**config.mk**
```make
export PLATFORM = asap7
export DESIGN_NAME = cwt_delay_pair
export DESIGN_NICKNAME = d
export VERILOG_FILES = /design/src/rtl/cwt_delay_pair.sv
export SDC_FILE = /design/constraint.sdc
export NUM_CORES = 1
export LEC_CHECK = 0
export BUFFER_PORTS_ARGS = -buffer_cell BUFx2_ASAP7_75t_R
export CORE_UTILIZATION = 45
export CORNER = BC
export CTS_CLUSTER_SIZE = 28
export DETAILED_ROUTE_END_ITERATION = 10
export GPL_ROUTABILITY_DRIVEN = 0
export HOLD_SLACK_MARGIN = 12.0
export PLACE_DENSITY = 0.7
export SLEW_MARGIN = 40
export SYNTH_ARGS = -nofsm -noshare
export SYNTH_HDL_FRONTEND = slang
export SYNTH_SLANG_ARGS = --single-unit
```
**constraint.sdc**
```tcl
# times in ps, capacitances in fF
create_clock -name clk -period 330 [get_ports clk]
set_clock_uncertainty 5 [all_clocks]
set_input_delay 66 -clock clk [delete_from_list [all_inputs] [get_ports clk]]
set_output_delay 66 -clock clk [all_outputs]
set_load 5 [all_outputs]
```
**src/rtl/cwt_delay_pair.sv**
```systemverilog
// cwt_delay_pair
//   Feeds the wavelet difference stage. Incoming samples are stored in a
//   circular delay line; each accepted sample x[n] is presented together with
//   x[n-lag] on registered outputs (out_cur -> subtractor in1,
//   out_del -> subtractor in2).
//
// Ports
//   clk       rising-edge clock
//   rst       asynchronous active-low reset
//   in_valid  in_data holds a sample
//   in_ready  block can accept a sample this cycle (combinational)
//   in_data   sample x[n], two's complement, passed through bit-exact
//   lag       new scale lag, latched when lag_load=1
//   lag_load  one-cycle strobe: latch lag, flush fill, drop pending pair
//   out_valid out_cur/out_del hold a valid pair
//   out_ready downstream consumes the pair this cycle
//   out_cur   x[n]
//   out_del   x[n-lag]
//   primed    fill >= cur_lag; the next accepted sample produces a pair
module cwt_delay_pair #(
  parameter int BITS       = 16,
  parameter int DEPTH_LOG2 = 5
) (
  input  logic                  clk,
  input  logic                  rst,
  input  logic                  in_valid,
  output logic                  in_ready,
  input  logic [BITS-1:0]       in_data,
  input  logic [DEPTH_LOG2-1:0] lag,
  input  logic                  lag_load,
  output logic                  out_valid,
  input  logic                  out_ready,
  output logic [BITS-1:0]       out_cur,
  output logic [BITS-1:0]       out_del,
  output logic                  primed
);

  localparam int unsigned DEPTH = 1 << DEPTH_LOG2;
  localparam logic [DEPTH_LOG2-1:0] PTR_ONE = {{(DEPTH_LOG2-1){1'b0}}, 1'b1};

  logic [BITS-1:0]       mem [DEPTH];
  logic [DEPTH_LOG2-1:0] wptr;
  logic [DEPTH_LOG2-1:0] fill;
  logic [DEPTH_LOG2-1:0] cur_lag;
  logic [DEPTH_LOG2-1:0] rd_idx;
  logic                  accept;

  always_comb begin
    in_ready = !lag_load && (!out_valid || out_ready);
    accept   = in_valid && in_ready;
    primed   = (fill >= cur_lag);
    // Modulo-DEPTH subtraction falls out of the pointer width.
    rd_idx   = wptr - cur_lag;
  end

  // Delay line storage carries no reset; stale entries are never read
  // because a pair is only formed once fill covers the lag.
  always_ff @(posedge clk) begin
    if (accept) mem[wptr] <= in_data;
  end

  always_ff @(posedge clk or negedge rst) begin
    if (!rst) begin
      wptr      <= '0;
      fill      <= '0;
      cur_lag   <= '0;
      out_valid <= 1'b0;
      out_cur   <= '0;
      out_del   <= '0;
    end else if (lag_load) begin
      cur_lag   <= lag;
      fill      <= '0;
      out_valid <= 1'b0;
    end else if (accept) begin
      wptr <= wptr + PTR_ONE;
      if (fill != '1) fill <= fill + PTR_ONE;
      if (primed) begin
        out_cur   <= in_data;
        // mem read sees the pre-write contents; lag 0 bypasses the array.
        out_del   <= (cur_lag == '0) ? in_data : mem[rd_idx];
        out_valid <= 1'b1;
      end else if (out_ready) begin
        out_valid <= 1'b0;
      end
    end else if (out_ready) begin
      out_valid <= 1'b0;
    end
  end

endmodule

```
==> results of run 1 <==
[how the worst max path moves through the flow]
| stage | startpoint | to | cells after the start |
|---|---|---|---|
| after CTS | cur_lag[0]$_DFFE_PN0P_ | out_del[2]$_DFFE_PN0P_ | 12 |
| final | wptr[0]$_DFFE_PN0P_ | out_del[2]$_DFFE_PN0P_ | 9 |
| after global routing | cur_lag[0]$_DFFE_PN0P_ | out_del[6]$_DFFE_PN0P_ | 14 |
| after floorplan | cur_lag[0]$_DFFE_PN0P_ | out_del[11]$_DFFE_PN0P_ | 13 |
| after detailed placement | cur_lag[0]$_DFFE_PN0P_ | out_del[6]$_DFFE_PN0P_ | 14 |
| after global placement | cur_lag[0]$_DFFE_PN0P_ | out_del[6]$_DFFE_PN0P_ | 14 |
[routing by layer]
| metal | routed length [µm] | GRT usage |
|---|---|---|
| M2 | 3430 | 0.264 |
| M3 | 4150 | 0.213 |
| M4 | 895 | 0.0160 |
| M5 | 122 | 0.0123 |
| M6 | 0 | 0 |
| M7 | 0 | 0 |
[per-stage QoR]
stage	cell area [µm²]	setup TNS, ps	total power [µW]
6_report	400	-143	14800
5_1_grt	400	-151	15100
4_1_cts	398	0	14600
3_5_place_dp	385	-131	12800
3_3_place_gp	385	-118	12800
2_1_floorplan	381	-549	11800
[layout by cell type (no fill, tap or decap), types with 7 or more instances in the layout]
cell type / instances
BUFx6f: 45
BUFx8: 7
AND2x2: 409
OA33x2: 46
OA21x2: 8
BUFx3: 54
BUFx16f: 27
OA31x2: 16
AOI211x1: 12
AO22x1: 42
BUFx2: 75
INVx1: 64
TIEHIx1: 48
AO21x1: 693
OA211x2: 53
AND4x1: 7
AOI22x1: 9
XNOR2x2: 10
AOI21x1: 9
NAND2x1: 29
OR3x1: 74
DFFHQNx1: 512
NOR2x1: 528
DFFASRHQNx1: 48
INVx3: 10
AND2x4: 7
AND3x1: 15
[timing repair]
action / in CTS / in global routing
hold buffers: 8 / 4
cloned: 0 / 2
setup buffers: 4 / 5
pin swaps: 4 / 6
endpoints found under the setup margin: 17 / 17
endpoints found under the hold margin: 9 / 14
resized for setup: 4 / 14
[power by group through the flow]
| stage | Clock (µW) | Combinational [µW] | Sequential [µW] |
|---|---|---|---|
| 4_1_cts | 1820 | 7260 | 5550 |
| 2_1_floorplan | 0 | 6310 | 5540 |
| 5_1_grt | 1890 | 7650 | 5610 |
| 3_3_place_gp | 0 | 7150 | 5620 |
| 3_5_place_dp | 0 | 7190 | 5630 |
| 6_report | 1810 | 7410 | 5550 |
[worst max-delay path: stages, from the launching register on]
cell and delay, ps:
DFFASRHQNx1 45, BUFx3 22, XNOR2x2 31, BUFx24 24, AND2x4 40, AO21x1 21, AO22x1 21, OR3x1 21
AOI211x1 17, OA31x2 25
[cell families after synthesis]
logic type | count (synthesis) | share of synthesized area
compound gates | 904 | 0.239
xor+xnor | 13 | 0.00554
fa+ha+maj | 3 | 0.00142
buf+inv | 324 | 0.0596
flops | 560 | 0.442
other cells | 1 | 0.000115
simple gates | 1084 | 0.252
[sequential cells by signal (all words and copies together) (netlist names)]
signal	flops
mem	512
out_cur	16
out_del	16
cur_lag	5
fill	5
wptr	5
out_valid	1
[layout make-up]
cell class                      count  area, µm²  area share
Multi-Input combinational cell   2004        189       0.473
Sequential cell                   560        167       0.419
Timing Repair Buffer              177       18.3      0.0458
Clock buffer                       38       10.1      0.0254
Tap cell                          268       7.81      0.0196
Inverter                           66       2.96     0.00741
Tie cell                           48       2.10     0.00525
Clock inverter                     15       1.72     0.00430
==> out/qor.yml, run 1 <==
outcome: "complete, but fails checks"
grt_util_all_layers: 0.104
clkSinkCount: 560
synth-seq-cells: 560
period_share: 1.07
seqPwrFrac: 0.376
p_clk_frac: 0.123
yosysMostFrequentCell: "AO21x1"
fill_cells: 3874
post-place-ws_ps: -13.9
hold_viol_final: 0
min-delay-start: "lag[2]"
fin_nets: 2914
clock_latency_ps: 78
setup_ws_ps: -22.4
clk_pin_slew_worst_paths_ps: 15
internal_power_uw: 9670
comb_power_share: 0.502
numPortBuffers: 60
clockRootBuffer: "BUFx8"
rows: 107
slew_headroom: 0.388
num_vias: 25271
stdcell_count: 3176
cp.arrival_ps: 408
yosys-top-cells-area: "DFFHQNx1, AO21x1, NOR2x1, AND2x2, DFFASRHQNx1"
first_pass_iters: 4
initial_core_util: 0.453
synth_commonest_cells: "AO21x1, NOR2x1, DFFHQNx1"
coreArea_um2: 836
ios: 61
grt_max_degree: 125
r2r_start: "wptr[0]$_DFFE_PN0P_"
diodes: 0
hold-worst-slack_ps: 18.2
yosysTopAreaCell: "DFFHQNx1"
htree_levels: 1
required_ps: 386
critical_path.startpoint_type: "register"
yosys.area.top_type_share: 0.394
hp-class: "input pin to register"
slew_violations: 0
min_to: "cur_lag[2]$_DFFE_PN0P_"
yosysUniqueCellTypes: 45
drive_gt1_frac: 0.276
viasPerCell: 7.96
drt_iter0_markers: 710
failed_checks: "setup timing"
power_switching_uw: 5100
routedWlPerCell_um: 2.71
rsz0062_at_grt: "yes"
fmax_mhz: 2840
area_growth_pct: 5.52
end_kind: "register"
r2r_setup_slack_ps: -22
hpwl_um: 5540
drc: 0
syn_avg_cell_area_um2: 0.131
worstSetupPathType: "register to register"
drv_cap: 0
cts_buffers: 29
yosysWarnings: 1
finalWirelength_um: 8600
sw_frac_of_total: 0.345
cp_max_fo: 124
r2r-end: "out_del[2]$_DFFE_PN0P_"
async_flop_share: 0.0857
postLayoutCoreUtil: 0.478
syn_area_um2: 379
synthCells: 2889
cts_buffer_depth: 3
finalSetupViolCount: 11
placed_cells: 3098
grt_pass1_vias: 22367
fp.dieArea_um2: 962
grt_first_pass_wirelength_um: 12800
ys_seq_area_frac: 0.442
vdd_drop_max_mv: 13.5
synth_top_flop_cell: "DFFHQNx1"
fin_crit_ps: 352
min_path_cells: 4
cts_tree: "done"
die_y_um: 31.0
p_per_area_nw_per_um2: 37000
drtAntennaViolNets: 0
die_w_um: 31.0
r2r_cells: 9
p_leak_uw: 0.245
worstMarginPinSlew_ps: 196
gr-total-overflow: 0
Power figures use the tool's default switching activity.
==> inputs of run 2 (changes only) <==
--- a/config.mk
+++ b/config.mk
@@ -6,13 +6,13 @@
 export NUM_CORES = 1
 export LEC_CHECK = 0
 export BUFFER_PORTS_ARGS = -buffer_cell BUFx2_ASAP7_75t_R
-export CORE_UTILIZATION = 45
+export CORE_UTILIZATION = 57
 export CORNER = BC
 export CTS_CLUSTER_SIZE = 28
 export DETAILED_ROUTE_END_ITERATION = 10
 export GPL_ROUTABILITY_DRIVEN = 0
 export HOLD_SLACK_MARGIN = 12.0
-export PLACE_DENSITY = 0.7
+export PLACE_DENSITY = 0.84
 export SLEW_MARGIN = 40
 export SYNTH_ARGS = -nofsm -noshare
 export SYNTH_HDL_FRONTEND = slang
==> run 2 against run 1 <==
  * The flow now finishes without violations
  * First-iteration DRC count is 13% higher
  * Register-to-register slack improved by 25 ps
  * Worst hold slack lost 0.64 ps
  * Die area down 20%
  * Fmax grew 7.5%
  * Critical path type unchanged
  * Final area up 0.17%
  * Clock power rose by 7%
==> out/qor.yml, run 2 (synthesized netlist as in run 1, its figures left out) <==
min_path_cells: 4
critPathMaxStageDelay_ps: 44
hp-class: "input pin to register"
sw_frac_of_total: 0.345
p_per_area_nw_per_um2: 37300
r2r_cells: 12
rows: 95
cts_buffers: 28
rsz0062_at_grt: "yes"
clockRootBuffer: "BUFx8"
layout_common_cells: "AO21x1, NOR2x1, DFFHQNx1, AND2x2, OR3x1"
p_clk_frac: 0.130
cts_tree: "done"
end_kind: "register"
finalSetupViolCount: 0
drt-m2-wl_um: 3000
hpwl_um: 5470
coreArea_um2: 659
r2r-end: "out_del[11]$_DFFE_PN0P_"
grt_pass1_vias: 22837
drc: 0
initial_core_util: 0.574
wl_m4_um: 1360
critical_path.startpoint_type: "register"
period_share: 0.993
viasPerCell: 8.15
clk_pin_slew_worst_paths_ps: 15
finalWirelength_um: 8390
vdd_drop_max_mv: 11.2
die_w_um: 27.8
outcome: "finished clean"
area_growth_pct: 5.70
clkSinkCount: 560
die_y_um: 27.8
worstSetupPathType: "register to register"
power_switching_uw: 5150
drtAntennaViolNets: 0
gr-total-overflow: 0
crit_chain: "INVx1 -> NAND2x1 -> FAx1 -> INVx1 -> FAx1 -> BUFx3 -> BUFx4f -> OR3x1 -> OA211x2 -> OR3x1 -> OA211x2 -> OAI22x1"
cp_max_fo: 20
drive_gt1_frac: 0.279
routedWlPerCell_um: 2.66
worstMarginPinSlew_ps: 143
path_delay_family: "buffers and inverters"
r2r_setup_slack_ps: 2
largest_reg_flops: 512
slew_headroom: 0.553
internal_power_uw: 9780
final_common_cell: "AO21x1"
htree_levels: 1
fin_crit_ps: 328
min_to: "out_valid$_DFF_PN0_"
hold_viol_final: 0
diodes: 0
stdcell_count: 3157
ios: 61
fmax_mhz: 3050
required_ps: 384
dr_wl_m3_um: 3830
fp.dieArea_um2: 772
grt_max_degree: 49
seqPwrFrac: 0.373
grt_first_pass_wirelength_um: 12600
postLayoutCoreUtil: 0.607
worst-path-buf-inv: 4
grt_util_all_layers: 0.126
top_regs: "mem x512, out_cur x16, out_del x16"
slew_violations: 0
top_register: "mem"
min-delay-start: "out_ready"
r2r_start: "cur_lag[0]$_DFFE_PN0P_"
num_vias: 25724
drt_iter0_markers: 802
p_leak_uw: 0.247
drv_cap: 0
numPortBuffers: 60
cp_slowest_cell: "DFFASRHQNx1"
first_pass_iters: 5
cts_buffer_depth: 3
comb_power_share: 0.497
cp.arrival_ps: 382
placed_cells: 3083
clock_latency_ps: 78
fin_nets: 2925
-- run 2: worst register-to-register path: stages (launching register included) --
cell and delay (ps):
DFFASRHQNx1 44, INVx1 13, NAND2x1 10, FAx1 21, INVx1 15, FAx1 34
BUFx3 24, BUFx4f 21, OR3x1 38, OA211x2 25, OR3x1 20, OA211x2 29
OAI22x1 10
-- run 2: how the worst max path moves through the flow --
stage	start	to	slack, ps	cells after the start
2_1_floorplan	cur_lag[0]$_DFFE_PN0P_	out_del[11]$_DFFE_PN0P_	-37	13
3_3_place_gp	cur_lag[0]$_DFFE_PN0P_	out_del[15]$_DFFE_PN0P_	2	13
3_5_place_dp	cur_lag[0]$_DFFE_PN0P_	out_del[15]$_DFFE_PN0P_	-1	13
4_1_cts	cur_lag[0]$_DFFE_PN0P_	out_del[11]$_DFFE_PN0P_	-0.9	12
5_1_grt	cur_lag[0]$_DFFE_PN0P_	out_del[10]$_DFFE_PN0P_	-4	14
6_report	cur_lag[0]$_DFFE_PN0P_	out_del[11]$_DFFE_PN0P_	2	12
-- run 2: layer usage --
layer,GRT usage,vias up,part of all wire
M1,-,9637,-
M2,0.322,13832,0.36
M3,0.242,2120,0.46
M4,0.0330,133,0.16
M5,0.0224,2,0.024
M6,0,0,0.00060
M7,0,-,0
-- run 2: timing repair --
action                                 4_1_cts  5_1_grt
pin swaps                                    0        6
setup endpoints to repair                   14       15
hold buffers                                 9        3
gates cloned                                 0        4
resized for setup                            4       12
setup buffers                                0        4
endpoints found under the hold margin       10       25
-- run 2: cell type report --
type / count / area (µm²)
tap: 238 / 6.94
multi-input combinational: 2005 / 189
timing repair buffer: 188 / 19.0
fill: 3035 / 259
clock inverter: 11 / 1.14
tie: 48 / 2.10
clock buffer: 41 / 11.6
inverter: 66 / 2.95
sequential: 560 / 167
-- run 2: metrics by stage --
stage,setup slack (ps),TNS [ps],instance area [µm²],total power (µW),hold slack [ps]
2_1_floorplan,-37.2,-549,381,11800,40.7
3_3_place_gp,1.54,0,385,12800,42.3
3_5_place_dp,-1.38,-2.77,385,12800,42.6
4_1_cts,-0.903,-2.74,398,14700,12.3
5_1_grt,-4.20,-45.6,400,15300,14.6
6_report,2.32,0,400,14900,17.6
-- run 2: power groups by stage --
stage / combinational [µW] / sequential [µW] / clock, µW
floorplan: 6310 / 5540 / 0
global placement: 7130 / 5630 / 0
detailed placement: 7200 / 5650 / 0
CTS: 7250 / 5570 / 1940
global route: 7640 / 5620 / 2010
finish: 7410 / 5570 / 1940
